==> src/rtl/spi_master_arbiter.sv <==
// Two-client SPI master: round-robin arbitration onto one shared 8-bit link,
// MSB first, SCLK idle low, MOSI launched on the rising edge, both sides sample on the falling edge.
module spi_master_arbiter #(
    parameter int CLK_DIV = 4,
    parameter int DATA_W  = 8
) (
    input  logic              clk,
    input  logic              rst,
    input  logic              req0,
    input  logic              req1,
    input  logic [DATA_W-1:0] wdata0,
    input  logic [DATA_W-1:0] wdata1,
    output logic              gnt0,
    output logic              gnt1,
    output logic              busy,
    output logic              done,
    output logic              done_id,
    output logic [DATA_W-1:0] rdata,
    output logic              sclk,
    output logic              mosi,
    input  logic              miso,
    output logic              ss0_n,
    output logic              ss1_n
);

    localparam int DIV_W = (CLK_DIV > 1) ? $clog2(CLK_DIV) : 1;
    localparam int BIT_W = (DATA_W > 1) ? $clog2(DATA_W) : 1;
    localparam logic [DIV_W-1:0] DIV_LAST = DIV_W'(CLK_DIV - 1);
    localparam logic [BIT_W-1:0] BIT_LAST = BIT_W'(DATA_W - 1);

    typedef enum logic [2:0] {
        IDLE,
        SETUP,
        SHIFT_HI,
        SHIFT_LO,
        FINISH
    } state_t;

    state_t            state;
    logic [DIV_W-1:0]  div_cnt;
    logic [BIT_W-1:0]  bit_cnt;
    logic              owner;
    logic              last_srv;
    logic [DATA_W-1:0] tx_sr;
    logic [DATA_W-1:0] rx_sr;
    logic              win0;
    logic              win1;
    logic              phase_end;

    // The grant is decided in the IDLE cycle itself so a request pending during
    // FINISH is granted exactly one cycle after done.
    always_comb begin
        win0      = req0 && (!req1 || last_srv);
        win1      = req1 && (!req0 || !last_srv);
        gnt0      = (state == IDLE) && !rst && win0;
        gnt1      = (state == IDLE) && !rst && win1;
        busy      = (state != IDLE) || gnt0 || gnt1;
        phase_end = (div_cnt == DIV_LAST);
    end

    always_ff @(posedge clk or posedge rst) begin
        if (rst) begin
            state    <= IDLE;
            div_cnt  <= '0;
            bit_cnt  <= '0;
            owner    <= 1'b0;
            last_srv <= 1'b1;
            sclk     <= 1'b0;
            mosi     <= 1'b0;
            ss0_n    <= 1'b1;
            ss1_n    <= 1'b1;
            done     <= 1'b0;
            done_id  <= 1'b0;
            rdata    <= '0;
        end else begin
            case (state)
                IDLE: begin
                    done <= 1'b0;
                    if (win0 || win1) begin
                        state    <= SETUP;
                        owner    <= win1;
                        last_srv <= win1;
                        div_cnt  <= '0;
                        ss0_n    <= !win0;
                        ss1_n    <= !win1;
                        sclk     <= 1'b0;
                        mosi     <= 1'b0;
                    end
                end
                SETUP: begin
                    if (phase_end) begin
                        state   <= SHIFT_HI;
                        div_cnt <= '0;
                        bit_cnt <= '0;
                        sclk    <= 1'b1;
                        mosi    <= tx_sr[DATA_W-1];
                    end else begin
                        div_cnt <= div_cnt + 1'b1;
                    end
                end
                SHIFT_HI: begin
                    if (phase_end) begin
                        state   <= SHIFT_LO;
                        div_cnt <= '0;
                        sclk    <= 1'b0;
                    end else begin
                        div_cnt <= div_cnt + 1'b1;
                    end
                end
                SHIFT_LO: begin
                    if (phase_end) begin
                        div_cnt <= '0;
                        if (bit_cnt == BIT_LAST) begin
                            state   <= FINISH;
                            ss0_n   <= 1'b1;
                            ss1_n   <= 1'b1;
                            done    <= 1'b1;
                            done_id <= owner;
                            rdata   <= rx_sr;
                        end else begin
                            state   <= SHIFT_HI;
                            bit_cnt <= bit_cnt + 1'b1;
                            sclk    <= 1'b1;
                            mosi    <= tx_sr[DATA_W-1];
                        end
                    end else begin
                        div_cnt <= div_cnt + 1'b1;
                    end
                end
                FINISH: begin
                    state <= IDLE;
                    done  <= 1'b0;
                    mosi  <= 1'b0;
                end
                default: begin
                    state <= IDLE;
                end
            endcase
        end
    end

    // Shift registers carry only data; the FSM decides when their contents matter.
    always_ff @(posedge clk) begin
        if (state == IDLE && (win0 || win1)) begin
            tx_sr <= win1 ? wdata1 : wdata0;
        end else if (state == SHIFT_HI && phase_end) begin
            tx_sr <= {tx_sr[DATA_W-2:0], 1'b0};
            rx_sr <= {rx_sr[DATA_W-2:0], miso};
        end
    end

endmodule

==> config.mk <==
export PLATFORM = asap7
export DESIGN_NAME = spi_master_arbiter
export DESIGN_NICKNAME = d
export VERILOG_FILES = /design/src/rtl/spi_master_arbiter.sv
export SDC_FILE = /design/constraint.sdc
export NUM_CORES = 1
export LEC_CHECK = 0
export CORE_ASPECT_RATIO = 0.5
export CORE_MARGIN = 2
export CORE_UTILIZATION = 35
export CORNER = TC
export DETAILED_ROUTE_END_ITERATION = 6
export DONT_BUFFER_PORTS = 1
export MAX_ROUTING_LAYER = M5
export PLACE_DENSITY = 0.56
export SKIP_LAST_GASP = 1
export SLEW_MARGIN = 25
export SYNTH_ARGS = -nofsm -noshare
export SYNTH_HDL_FRONTEND = slang
export SYNTH_SLANG_ARGS = --single-unit
==> constraint.sdc <==
# times in ps, capacitances in fF
create_clock -name clk -period 640 [get_ports clk]
set_input_delay 96 -clock clk [delete_from_list [all_inputs] [get_ports clk]]
set_output_delay 96 -clock clk [all_outputs]
set_load 1 [all_outputs]
==> asap7_excerpts/config.mk <==
# Some lines of asap7/config.mk
# The design's config.mk overrides what is set with ?=.
export DONT_USE_CELLS          = *x1p*_ASAP7* *xp*_ASAP7*
export DONT_USE_CELLS          += SDF* ICG*
export IO_PLACER_H             ?= M4
export IO_PLACER_V             ?= M5
export MIN_ROUTING_LAYER       ?= M2
export MIN_CLK_ROUTING_LAYER   ?= M4
export MAX_ROUTING_LAYER       ?= M7
==> asap7_excerpts/tech.lef <==
# Some lines of asap7/lef/asap7_tech_1x_201209.lef
LAYER M1
  TYPE ROUTING ;
  DIRECTION VERTICAL ;
  PITCH 0.036 ;
  WIDTH 0.018 ;
END M1
LAYER M2
  TYPE ROUTING ;
  DIRECTION HORIZONTAL ;
  WIDTH 0.018 ;
  PITCH 0.045 0.036 ;
END M2
LAYER M3
  TYPE ROUTING ;
  DIRECTION VERTICAL ;
  PITCH 0.036 ;
  WIDTH 0.018 ;
END M3
LAYER M4
  TYPE ROUTING ;
  DIRECTION HORIZONTAL ;
  PITCH 0.048 ;
  WIDTH 0.024 ;
END M4
LAYER M5
  TYPE ROUTING ;
  DIRECTION VERTICAL ;
  PITCH 0.048 ;
  WIDTH 0.024 ;
END M5
LAYER M6
  TYPE ROUTING ;
  DIRECTION HORIZONTAL ;
  PITCH 0.064 ;
  WIDTH 0.032 ;
END M6
LAYER M7
  TYPE ROUTING ;
  DIRECTION VERTICAL ;
  PITCH 0.064 ;
  WIDTH 0.032 ;
  TYPE ROUTING ;
  DIRECTION VERTICAL ;
END M7
# Some lines of asap7/lef/asap7sc7p5t_28_R_1x_220121a.lef
SITE asap7sc7p5t
  CLASS CORE ;
  SIZE 0.054 BY 0.270 ;
END asap7sc7p5t
==> asap7_excerpts/setRC.tcl <==
# Some lines of asap7/setRC.tcl
# Resistance in kohm and capacitance in fF, per um of wire. Final timing uses extracted values instead.
set_layer_rc -layer M2 -resistance 4.62311E-02 -capacitance 1.84542E-01
set_layer_rc -layer M3 -resistance 3.63251E-02 -capacitance 1.53955E-01
set_layer_rc -layer M4 -resistance 2.03083E-02 -capacitance 1.89434E-01
set_layer_rc -layer M5 -resistance 1.93005E-02 -capacitance 1.71593E-01
set_layer_rc -layer M6 -resistance 1.18619E-02 -capacitance 1.76146E-01
set_layer_rc -layer M7 -resistance 1.25311E-02 -capacitance 1.47030E-01
set_wire_rc -signal -resistance 3.23151E-02 -capacitance 1.73323E-01
set_wire_rc -clock -resistance 5.13971E-02 -capacitance 1.44549E-01
==> asap7_excerpts/cells.lib <==
/* Excerpt of the cell library that the flow read, with its values unchanged. Cells: for some kinds
   of gate, the type with the most instances after synthesis of the first run. It also covers part
   of the worst setup path after layout of the first run. Some of that path's arcs have their delay
   table, in full. Of an arc's conditions, only those that set its delay on the path are kept.
   Further tables are examples, with their first few index points only. All files have the units and
   conditions of the first. Other cells, attributes and tables are omitted. */
/* asap7/lib/NLDM/asap7sc7p5t_AO_RVT_TT_nldm_211120.lib.gz */
library (asap7sc7p5t_AO_RVT_TT_nldm_211120) {
  delay_model : table_lookup;
  capacitive_load_unit (1,ff);
  leakage_power_unit : "1pW";
  time_unit : "1ps";
  voltage_unit : "1V";
  nom_temperature : 25;
  nom_voltage : 0.7;
  operating_conditions (PVT_0P7V_25C) {
    process : 1;
    temperature : 25;
    voltage : 0.7;
  }
  power_lut_template (power_template_7x7_x1) {
    variable_1 : input_transition_time;
    variable_2 : total_output_net_capacitance;
  }
  cell (AOI21x1_ASAP7_75t_R) {
    area : 0.11664;
    leakage_power () {
      value : 126.959;
    }
    pin (Y) {
      direction : output;
      function : "(!A1 * !B) + (!A2 * !B)";
      max_capacitance : 23.04;
      internal_power () {
        related_pin : "B";
        when : "(!A1 * !A2)";
        rise_power (power_template_7x7_x1) {
          index_1 ("5, 10, 20");
          index_2 ("0.36, 0.72, 1.44");
          values ( \
            "0.253657, 0.257604, 0.26242", \
            "0.247912, 0.252821, 0.257262", \
            "0.24765, 0.247589, 0.24913" \
          );
        }
      }
    }
    pin (A1) {
      direction : input;
      capacitance : 1.11252;
    }
    pin (A2) {
      direction : input;
      capacitance : 0.963289;
    }
    pin (B) {
      direction : input;
      capacitance : 1.13437;
    }
  }
}
/* asap7/lib/NLDM/asap7sc7p5t_INVBUF_RVT_TT_nldm_220122.lib.gz */
library (asap7sc7p5t_INVBUF_RVT_TT_nldm_211120) {
  cell (INVx1_ASAP7_75t_R) {
    area : 0.04374;
    leakage_power () {
      value : 51.1588;
    }
    pin (Y) {
      direction : output;
      function : "!A";
      max_capacitance : 46.08;
    }
    pin (A) {
      direction : input;
      capacitance : 0.619928;
    }
  }
}
/* asap7/lib/NLDM/asap7sc7p5t_OA_RVT_TT_nldm_211120.lib.gz */
library (asap7sc7p5t_OA_RVT_TT_nldm_211120) {
  lu_table_template (delay_template_7x7_x1) {
    variable_1 : input_net_transition;
    variable_2 : total_output_net_capacitance;
  }
  cell (OA211x2_ASAP7_75t_R) {
    area : 0.11664;
    leakage_power () {
      value : 158.446;
    }
    pin (Y) {
      direction : output;
      function : "(A1 * B * C) + (A2 * B * C)";
      max_capacitance : 92.16;
    }
    pin (A1) {
      direction : input;
      capacitance : 0.488092;
    }
    pin (A2) {
      direction : input;
      capacitance : 0.516908;
    }
    pin (B) {
      direction : input;
      capacitance : 0.393812;
    }
    pin (C) {
      direction : input;
      capacitance : 0.404454;
    }
  }
  cell (OA33x2_ASAP7_75t_R) {
    area : 0.1458;
    pin (Y) {
      direction : output;
      function : "(A1 * B1) + (A1 * B2) + (A1 * B3) + (A2 * B1) + (A2 * B2) + (A2 * B3) + (A3 * B1) + (A3 * B2) + (A3 * B3)";
      max_capacitance : 92.16;
      timing () {
        related_pin : "A2";
        timing_sense : positive_unate;
        timing_type : combinational;
        when : "(!A1 * !A3 * B1 * !B2 * !B3)";
        cell_rise (delay_template_7x7_x1) {
          index_1 ("5, 10, 20, 40, 80, 160, 320");
          index_2 ("1.44, 2.88, 5.76, 11.52, 23.04, 46.08, 92.16");
          values ( \
            "25.4435, 29.2978, 35.8772, 47.8228, 70.9055, 116.678, 208.007", \
            "26.7622, 30.6166, 37.1838, 49.136, 72.2238, 117.992, 209.326", \
            "29.1851, 33.0291, 39.6004, 51.5541, 74.642, 120.419, 211.748", \
            "33.6645, 37.5279, 44.1072, 56.0633, 79.1524, 124.936, 216.26", \
            "40.6544, 44.6099, 51.295, 63.3726, 86.5298, 132.325, 223.641", \
            "50.6348, 54.8012, 61.6675, 73.8229, 97.0225, 142.902, 234.213", \
            "63.0516, 67.6837, 75.0085, 87.4413, 110.581, 156.567, 247.817" \
          );
        }
      }
    }
    pin (A1) {
      direction : input;
      capacitance : 0.515753;
    }
    pin (A2) {
      direction : input;
      capacitance : 0.48583;
    }
    pin (A3) {
      direction : input;
      capacitance : 0.550441;
    }
    pin (B1) {
      direction : input;
      capacitance : 0.548862;
    }
    pin (B2) {
      direction : input;
      capacitance : 0.529477;
    }
    pin (B3) {
      direction : input;
      capacitance : 0.585068;
    }
  }
}
/* asap7/lib/NLDM/asap7sc7p5t_SEQ_RVT_TT_nldm_220123.lib */
library (asap7sc7p5t_SEQ_RVT_TT_nldm_220123) {
  lu_table_template (delay_template_7x7) {
    variable_1 : input_net_transition;
    variable_2 : total_output_net_capacitance;
  }
  power_lut_template (passive_power_template_7x1) {
    variable_1 : input_transition_time;
  }
  cell (DFFASRHQNx1_ASAP7_75t_R) {
    area : 0.37908;
    leakage_power () {
      value : 288.555;
    }
    pin (QN) {
      direction : output;
      function : "IQN";
      max_capacitance : 46.08;
      timing () {
        related_pin : "CLK";
        timing_sense : non_unate;
        timing_type : rising_edge;
        cell_fall (delay_template_7x7) {
          index_1 ("5, 10, 20, 40, 80, 160, 320");
          index_2 ("0.72, 1.44, 2.88, 5.76, 11.52, 23.04, 46.08");
          values ( \
            "52.3163, 58.133, 67.2161, 80.6453, 102.26, 141.037, 216.121", \
            "54.0278, 59.8579, 68.9454, 82.3745, 103.994, 142.767, 217.848", \
            "57.3852, 63.2169, 72.3062, 85.7377, 107.359, 146.133, 221.215", \
            "63.0432, 68.8819, 77.9739, 91.4094, 113.046, 151.79, 226.828", \
            "71.2421, 77.1001, 86.1947, 99.6339, 121.274, 160.028, 235.072", \
            "82.509, 88.3227, 97.4044, 110.844, 132.466, 171.227, 246.26", \
            "97.6352, 103.419, 112.47, 125.896, 147.549, 186.348, 261.403" \
          );
        }
      }
    }
    pin (CLK) {
      direction : input;
      capacitance : 0.462899;
      internal_power () {
        when : "(!D * !RESETN * !SETN * !QN)";
        rise_power (passive_power_template_7x1) {
          index_1 ("5, 10, 20");
          values ( \
            "0.267014, 0.264108, 0.259228" \
          );
        }
      }
    }
    pin (D) {
      direction : input;
      capacitance : 0.561679;
    }
    pin (RESETN) {
      direction : input;
      capacitance : 0.73979;
    }
    pin (SETN) {
      direction : input;
      capacitance : 1.07945;
    }
    ff (IQN,IQNN) {
      clear : "!SETN";
      clocked_on : "CLK";
      next_state : "!D";
      preset : "!RESETN";
    }
  }
}
/* asap7/lib/NLDM/asap7sc7p5t_SIMPLE_RVT_TT_nldm_211120.lib.gz */
library (asap7sc7p5t_SIMPLE_RVT_TT_nldm_211120) {
  cell (AND2x2_ASAP7_75t_R) {
    area : 0.08748;
    leakage_power () {
      value : 149.786;
    }
    pin (Y) {
      direction : output;
      function : "(A * B)";
      max_capacitance : 92.16;
    }
    pin (A) {
      direction : input;
      capacitance : 0.483326;
    }
    pin (B) {
      direction : input;
      capacitance : 0.526322;
    }
  }
}
### Use of the excerpt's cells after synthesis of the first run

Cells by type:

| library cell | count | area of all instances (um^2) |
|---|---|---|
| INVx1 | 28 | 1.225 |
| DFFASRHQNx1 | 24 | 9.098 |
| AND2x2 | 19 | 1.662 |
| AOI21x1 | 16 | 1.866 |
| OA211x2 | 10 | 1.166 |
| OA33x2 | 2 | 0.292 |
| types not in the excerpt (25) | 98 | 13.720 |
| all cells | 197 | 29.029 |

### Cell delays on the worst setup path of the routed design of the first run

Loads are pin plus wire capacitance. Wire resistance can move a delay away from a plain table lookup.

| launch | value |
|---|---|
| path kind | flip-flop to flip-flop |
| launch clock arrival | 56.2 ps |

Arc by arc:

| library cell | arc | edge in and out | wire delay to the input (ps) | input transition (ps) | load (fF) | arc delay (ps) |
|---|---|---|---|---|---|---|
| DFFASRHQNx1 | CLK->QN | rise->fall | 0.0 | 24.4 | 9.01 | 98.8 |
| OR4x1 | C->Y | fall->fall | 0.8 | 81.1 | 2.60 | 58.7 |
| OR5x1 | E->Y | fall->fall | 0.2 | 28.8 | 9.04 | 84.2 |
| INVx1 | A->Y | fall->rise | 0.8 | 77.4 | 11.03 | 73.7 |
| OA33x2 | A2->Y | rise->rise | 0.3 | 111.7 | 0.63 | 42.3 |

| end of the path | value |
|---|---|
| data arrival time | 416.1 ps |
| required time | 683.1 ps |
| path slack | 267.0 ps |

==> results.cfg, run 1 <==
[critical_path]
cp.arrival_ps = 416
crit_path_end = ss1_n$_DFFE_PP1P_
startpoint_type = flip-flop
path_delay_family = simple AND/OR/NAND/NOR gates
cp-end-kind = flip-flop
critPathMaxStageDelay_ps = 99
cp_data_required_time_ps = 683
rr_startpoint = state[1]$_DFFE_PP0P_
startpoint = state[1]$_DFFE_PP0P_
path_class = reg2reg
crit_path_max_fanout = 12
cp.buffers_inverters = 1
reg2reg_to = ss1_n$_DFFE_PP1P_
cp_slowest_cell = DFFASRHQNx1
crit_chain = OR4x1, OR5x1, INVx1, OA33x2
cp.depth = 4
r2r_cells = 4
r2r_slack_ps = 267

[yosys]
synthArstFlopShare_pct = 60.0
yosys.cell_types.count = 31
seq_area_frac_synth_pct = 47.4
synth_common_cells = INVx1 (28), DFFASRHQNx1 (24), AND2x2 (19), AOI21x1 (16), DFFHQNx1 (16)
synth_area_leaders = DFFASRHQNx1 (31%), DFFHQNx1 (16%), AOI21x1 (6.4%)
yosysWarningCount = 1
syn_inst = 197
ys_ff_latch = 40
synth_top_area_share_pct = 31.3
yosysMostFrequentCell = INVx1
syn_area_um2 = 29.0
yosysTopAreaCell = DFFASRHQNx1
synth_ff_type = DFFASRHQNx1
avgSynthCellArea_um2 = 0.147

[placed_design]
hpwl_um = 427
gp_congestion = 0.594
port_buffers = 0

[route]
route.detailed.drc = 0
via_count = 1844
wirelength_um = 556
drt-initial-drc-count = 29
wl_per_cell_um = 2.12
vias_per_cell = 7.04
first_pass_iters = 3
antenna_left = 0

[clock_tree]
cts_buffers = 5
postCtsResizedCells = 0
cts.sinks = 40
root_buffer = BUFx4
cts_setup_buffers = 0
holdBufCountCts = 0
clk_path_buf_depth = 2
clkTransAtPathRegs_ps = 24
cts_tree = done
insertion_delay_ps = 57
cts_htree_levels = 2

[grt]
grt_first_pass_wirelength_um = 864
overflow = 0
grt.total_usage_pct = 5.08
grt_pass1_vias = 1724
grt_max_degree = 19

[final_layout]
diodes = 0
fin_nets = 236
syn_to_final_growth_pct = 9.84
drive_gt1_share_pct = 23.1

[floorplanning]
start_util_pct = 36.5
coreArea_um2 = 79.5
ioPinCount = 38
die_h_um = 10.4
die_x_um = 16.9
row_count = 23
die-area_um2 = 176

[sta]
finClkSkew_ps = 3.03
hold_viol = 0
fmax_mhz = 2680
post-route-period-util_pct = 58.3
slew_headroom_pct = 64.2
tightestPinTransition_ps = 115
grt_setup_unrepaired = no
timing.hold.ws_ps = 34.4
fin_crit_ps = 373
fin_setup_tns_ps = 0
setup_viol = 0
finalMaxSlewViolations = 0

[power_and_ir_drop]
max-vdd-ir-drop_mv = 2.13
power.density_mw_per_mm2 = 4440
p_leak_uw = 0.0249

[outcome]
status = finished, final reports clean

[run]
cap_viol_max_count = 0

[min_path]
hp-class = in2async
worst min path at each step:
stage | start | endpoint | cells after the start
finish | rst | mosi$_DFFE_PP0P_ | 1
global route | rst | mosi$_DFFE_PP0P_ | 1
CTS | rst | mosi$_DFFE_PP0P_ | 1
detailed placement | tx_sr[3]$_DFFE_PP_ | tx_sr[3]$_DFFE_PP_ | 1
global placement | tx_sr[3]$_DFFE_PP_ | tx_sr[3]$_DFFE_PP_ | 1
floorplan | tx_sr[1]$_DFFE_PP_ | tx_sr[1]$_DFFE_PP_ | 1
registers in the layout (all words and copies together) (netlist names):
signal and flops:
ss0_n 1, div_cnt 2, done_id 1, done 1
mosi 1, tx_sr 8, state 3, ss1_n 1
last_srv 1, rx_sr 8, sclk 1, bit_cnt 3
owner 1, rdata 8
power breakdown:
group          leakage (µW)  internal, µW  switching [µW]
sequential          0.00745          58.5            1.04
clock               0.00227          50.3            26.0
combinational        0.0152          2.01            3.69
kinds of logic (layout without fill, tap and decap cells):
logic type | Yosys count | after routing | share of synthesized area, %
compound gates | 65 | 65 | 28.4
simple gates | 50 | 50 | 15.9
buf+inv | 41 | 37 | 8.14
flops | 40 | 40 | 47.4
other cells | 1 | 24 | 0.151
metal layers:
metal / global-route usage, % / wire [µm] / share of wire [%] / up-vias
M7: - / 0 / 0 / -
M6: - / 0 / 0 / 0
M5: 2.62 / 55 / 9.9 / 0
M4: 1.86 / 46 / 8.3 / 45
M3: 6.83 / 241 / 43 / 96
M2: 8.06 / 212 / 38 / 1008
M1: - / - / - / 695
cells in the final DEF, fill, tap and decap left out:
cell | Yosys | routed
AND2x2 | 19 | 19
AND3x1 | 4 | 4
AND4x1 | 2 | 2
AND5x1 | 1 | 1
AO21x1 | 7 | 7
AO22x1 | 2 | 2
AO32x1 | 1 | 1
AO33x2 | 1 | 1
AOI211x1 | 7 | 7
AOI21x1 | 16 | 16
AOI221x1 | 4 | 4
AOI22x1 | 1 | 1
BUFx24 | 0 | 2
BUFx3 | 3 | 1
BUFx4 | 0 | 5
BUFx8 | 0 | 1
DFFASRHQNx1 | 24 | 24
DFFHQNx1 | 16 | 16
INVx1 | 28 | 28
NAND2x1 | 8 | 8
NAND3x1 | 1 | 1
NOR2x1 | 5 | 5
OA211x2 | 10 | 10
OA21x2 | 8 | 8
OA33x2 | 2 | 2
OAI21x1 | 3 | 3
OAI22x1 | 3 | 3
OR2x2 | 1 | 1
OR3x1 | 4 | 4
OR4x1 | 3 | 3
OR5x1 | 2 | 2
TIEHIx1 | 1 | 24
per-stage QoR:
step / setup WS, ps / instances / utilization [%] / total power [µW] / cell area [µm²]
global route: 253 / 262 / 40.1 / 145 / 31.9
global placement: 272 / 254 / 38.2 / 67.3 / 30.3
floorplan: 310 / 220 / - / 66.9 / 30.0
finish: 267 / 262 / 40.1 / 142 / 31.9
detailed placement: 264 / 254 / 38.2 / 67.4 / 30.3
CTS: 264 / 262 / 40.1 / 143 / 31.9
area by class of cell:
class / instances / area, µm²
well taps: 46 / 1.34
inverters: 28 / 1.22
clock buffers: 8 / 1.56
tie cells: 24 / 1.05
flip-flops and latches: 40 / 13.8
multi-input cells: 115 / 12.9
repair buffers: 1 / 0.0875
fillers: 397 / 47.6
Power figures use the tool's default switching activity.
==> inputs of run 2 (changes only) <==
--- a/config.mk
+++ b/config.mk
@@ -12,7 +12,7 @@
 export DETAILED_ROUTE_END_ITERATION = 6
 export DONT_BUFFER_PORTS = 1
 export MAX_ROUTING_LAYER = M5
-export PLACE_DENSITY = 0.56
+export PLACE_DENSITY = 0.58
 export SKIP_LAST_GASP = 1
 export SLEW_MARGIN = 25
 export SYNTH_ARGS = -nofsm -noshare
==> constraint.sdc (replaced) <==
# times in ps, capacitances in fF
create_clock -name clk -period 340 [get_ports clk]
set_input_delay 51 -clock clk [delete_from_list [all_inputs] [get_ports clk]]
set_output_delay 51 -clock clk [all_outputs]
set_load 1 [all_outputs]
==> results.cfg, run 2 (same netlist as run 1, synthesis figures left out) <==
[outcome]
status = finished, final reports clean

[floorplanning]
die_x_um = 16.9
die-area_um2 = 176
ioPinCount = 38
die_h_um = 10.4
row_count = 23
coreArea_um2 = 79.5
start_util_pct = 36.5

[sta]
fin_setup_tns_ps = 0
tightestPinTransition_ps = 105
setup_viol = 0
fmax_mhz = 3160
grt_setup_unrepaired = no
finalMaxSlewViolations = 0
post-route-period-util_pct = 93.2
finClkSkew_ps = 3.67
slew_headroom_pct = 67.1
timing.hold.ws_ps = 3.56
hold_viol = 0
fin_crit_ps = 317

[route]
via_count = 1887
route.detailed.drc = 0
drt-initial-drc-count = 42
first_pass_iters = 4
m4_length_um = 42
wirelength_um = 556
wl_m3_um = 257
wl_per_cell_um = 2.07
antenna_left = 0
vias_per_cell = 7.04
wl_m2_um = 205

[grt]
overflow = 0
grt_first_pass_wirelength_um = 882
grt_max_degree = 24
grt_pass1_vias = 1743
grt.total_usage_pct = 5.04

[final_layout]
largestRegisters = rdata x8, rx_sr x8, tx_sr x8
final_common_cell = INVx1
fin_nets = 242
diodes = 0
syn_to_final_growth_pct = 11.5
layout_common_cells = INVx1 (28), DFFASRHQNx1 (24), TIEHIx1 (24)
drive_gt1_share_pct = 25.2

[critical_path]
path_class = reg2reg
path_delay_family = buffers and inverters
cp.buffers_inverters = 3
path_common_cell = INVx1
cp.arrival_ps = 367
crit_path_max_fanout = 12
startpoint_type = flip-flop
crit_chain = INVx1, OR5x1, INVx1, BUFx3, AOI21x1
critPathMaxStageDelay_ps = 88
cp-end-kind = flip-flop
cp_data_required_time_ps = 390
cp_slowest_cell = DFFASRHQNx1

[clock_tree]
cts_buffers = 5
insertion_delay_ps = 57
clk_path_buf_depth = 2
cts.sinks = 40
cts_setup_buffers = 0
root_buffer = BUFx4
cts_htree_levels = 2
cts_tree = done
clkTransAtPathRegs_ps = 27

[power_and_ir_drop]
pwr-share-seq_pct = 41.9
power.density_mw_per_mm2 = 8260
p_int_uw = 209
power.switching_uw = 58.4
swShare_pct = 21.8
pwr-share-clk_pct = 53.8
max-vdd-ir-drop_mv = 3.27
p_leak_uw = 0.0257
p_comb_share_pct = 4.3

[run]
cap_viol_max_count = 0

[placed_design]
port_buffers = 0
hpwl_um = 423
gp_congestion = 0.599

[min_path]
hp-class = in2reg
==> run 2: changes by cell type in the layout (fill, tap and decap cells not counted), sizes merged <==
cell  previous run  this run
BUF              9        15
==> run 2: what timing repair did <==
action | in CTS | in global routing
gates resized for setup | 0 | 0
hold buffers | 3 | 0
endpoints found under the hold margin | 2 | 0
==> run 2: path summary, 6_finish.rpt <==
kind | from | endpoint | slack, ps | depth (start not counted)
setup / recovery | state[2]$_DFFE_PP0P_ | rdata[3]$_DFFE_PP0P_ | 23 | 5
hold / removal | wdata0[7] | tx_sr[7]$_DFFE_PP_ | 4 | 2
setup reg to reg | state[2]$_DFFE_PP0P_ | rdata[3]$_DFFE_PP0P_ | 23 | 5
hold reg to reg | rx_sr[2]$_DFFE_PP_ | rdata[2]$_DFFE_PP0P_ | 52 | 1
max in group asynchronous | rst | last_srv$_DFFE_PP1P_ | 253 | 3
min in group asynchronous | rst | ss0_n$_DFFE_PP1P_ | 21 | 3
==> run 2: power by group through the flow <==
stage,Combinational (µW),Sequential (µW),Clock [µW]
after global placement,10.8,116,0
after detailed placement,10.9,116,0
after floorplan,10.1,116,0
final,11.5,112,144
after CTS,11.5,112,145
after global routing,12.4,112,149
==> run 2: layout make-up <==
cell class / instances / area [µm²]
inverter: 28 / 1.22
tap: 46 / 1.34
timing repair buffer: 7 / 0.569
multi-input combinational: 115 / 12.9
clock buffer: 8 / 1.56
fill: 398 / 47.1
sequential: 40 / 13.8
tie: 24 / 1.05
==> run 2: metrics by stage <==
step           util, %  cells  worst slack, ps  power (µW)  area (µm²)
2_1_floorplan        -    220             71.4         126        30.0
3_3_place_gp      38.5    257             35.4         127        30.6
3_5_place_dp      38.5    257             28.5         127        30.6
4_1_cts           40.7    268             24.8         269        32.4
5_1_grt           40.7    268             10.8         274        32.4
6_report          40.7    268             23.2         267        32.4
==> run 2: routing by layer <==
metal	global-route usage [%]	vias up	share of wire, %
M5	2.39	0	9.2
M3	7.14	115	46
M6	-	0	0
M1	-	707	-
M2	8.22	1025	37
M7	-	-	0
M4	1.33	40	7.6
==> run 2: worst register-to-register path, stage delays in order (launching register included) <==
cell,delay (ps)
DFFASRHQNx1,88
INVx1,45
OR5x1,88
INVx1,39
BUFx3,37
AOI21x1,14
==> inputs of run 3 (changes only) <==
--- a/config.mk
+++ b/config.mk
@@ -13,8 +13,9 @@
 export DONT_BUFFER_PORTS = 1
 export MAX_ROUTING_LAYER = M5
 export PLACE_DENSITY = 0.58
+export RECOVER_POWER = 50
 export SKIP_LAST_GASP = 1
-export SLEW_MARGIN = 25
+export SLEW_MARGIN = 20
 export SYNTH_ARGS = -nofsm -noshare
 export SYNTH_HDL_FRONTEND = slang
 export SYNTH_SLANG_ARGS = --single-unit
==> results.cfg, run 3 (same netlist as run 1, synthesis figures left out) <==
[grt]
grt_first_pass_wirelength_um = 882
overflow = 0
grt.total_usage_pct = 5.04
grt_pass1_vias = 1743
grt_max_degree = 24

[clock_tree]
cts_htree_levels = 2
cts_tree = done
postCtsResizedCells = 0
cts_buffers = 5
cts_setup_buffers = 0
cts.sinks = 40
insertion_delay_ps = 57
holdBufCountCts = 3
root_buffer = BUFx4
clkTransAtPathRegs_ps = 27
clk_path_buf_depth = 2

[sta]
timing.hold.ws_ps = 3.56
grt_setup_unrepaired = no
fmax_mhz = 3150
slew_headroom_pct = 66.6
fin_setup_tns_ps = 0
post-route-period-util_pct = 93.4
finalMaxSlewViolations = 0
fin_crit_ps = 318
setup_viol = 0
finClkSkew_ps = 3.67
hold_viol = 0
tightestPinTransition_ps = 107

[route]
wl_m3_um = 257
via_count = 1890
drt-initial-drc-count = 44
wl_per_cell_um = 2.08
antenna_left = 0
route.top_layer_used = M5
route.detailed.drc = 0
m4_length_um = 42
first_pass_iters = 4
vias_per_cell = 7.05
wirelength_um = 557
wl_m2_um = 206

[power_and_ir_drop]
max-vdd-ir-drop_mv = 3.27
power.density_mw_per_mm2 = 8260
p_leak_uw = 0.0257

[critical_path]
r2r_cells = 5
path_class = reg2reg
critPathMaxStageDelay_ps = 88
cp-end-kind = flip-flop
cp_data_required_time_ps = 390
cp.arrival_ps = 368
crit_chain = INVx1, OR5x1, INVx1, BUFx3, AOI21x1
cp_slowest_cell = DFFASRHQNx1
r2r_slack_ps = 22
path_common_cell = INVx1
crit_path_max_fanout = 12
startpoint_type = flip-flop

[final_layout]
largestRegisters = rdata x8, rx_sr x8, tx_sr x8
drive_gt1_share_pct = 25.2
fin_nets = 242
diodes = 0
multi_input_area_um2 = 12.9
finalNonFillerCells = 268
n_fill_cell = 396
layout_common_cells = INVx1 (28), DFFASRHQNx1 (24), TIEHIx1 (24)
syn_to_final_growth_pct = 11.5
final_area_um2 = 32.4
register_area_um2 = 13.8
final_common_cell = INVx1

[placed_design]
port_buffers = 0
dp.cells = 257
dpl-instance-area_um2 = 30.6
gp_congestion = 0.599
hpwl_um = 423

[min_path]
hp-class = in2reg
hold_depth = 2

[floorplanning]
start_util_pct = 36.5
die_x_um = 16.9
die-area_um2 = 176
row_count = 23
die_h_um = 10.4
coreArea_um2 = 79.5
ioPinCount = 38

[outcome]
status = finished, final reports clean

[run]
cap_viol_max_count = 0
## run 3: cell count changes in the layout (fill, tap and decap cells not counted)
cell | previous run | this run
BUFx3 | 4 | 3
BUFx2 | 3 | 4
## run 3: cell type report
| class | instances | area share (%) |
|---|---|---|
| clock buffers | 8 | 4.82 |
| repair buffers | 7 | 1.71 |
| flip-flops and latches | 40 | 42.5 |
| inverters | 28 | 3.79 |
| well taps | 46 | 4.15 |
| tie cells | 24 | 3.24 |
| multi-input cells | 115 | 39.7 |
## run 3: worst paths after layout
path	startpoint	end
worst max-delay path	state[2]$_DFFE_PP0P_	rdata[3]$_DFFE_PP0P_
worst min-delay path	wdata0[7]	tx_sr[7]$_DFFE_PP_
worst max register to register	state[2]$_DFFE_PP0P_	rdata[3]$_DFFE_PP0P_
worst min register to register	rx_sr[2]$_DFFE_PP_	rdata[2]$_DFFE_PP0P_
max in group asynchronous	rst	last_srv$_DFFE_PP1P_
min in group asynchronous	rst	ss0_n$_DFFE_PP1P_
## run 3: per-stage QoR
step                      power [µW]  setup WS, ps  util [%]
after floorplan                  126          71.4         -
after global placement           127          35.4      38.5
after detailed placement         127          28.5      38.5
after CTS                        269          24.8      40.7
after global routing             274          10.8      40.7
final                            267          22.4      40.7
## run 3: critical path: cells and delay by family (launching register included)
kind | cells | cell delay, ps
compound gates | 1 | 12
buf+inv | 3 | 119
flops | 1 | 88
simple gates | 1 | 88
## run 3: routing by layer
metal	vias up	track usage (%)
M1	707	-
M6	0	-
M4	40	1.33
M3	116	7.14
M2	1027	8.22
M7	-	-
M5	0	2.39
## run 3: where the power goes
group	leakage, µW	internal, µW	switching, µW
registers	0.00745	110	1.99
clock network	0.00227	94.7	49.1
logic	0.0160	4.14	7.24
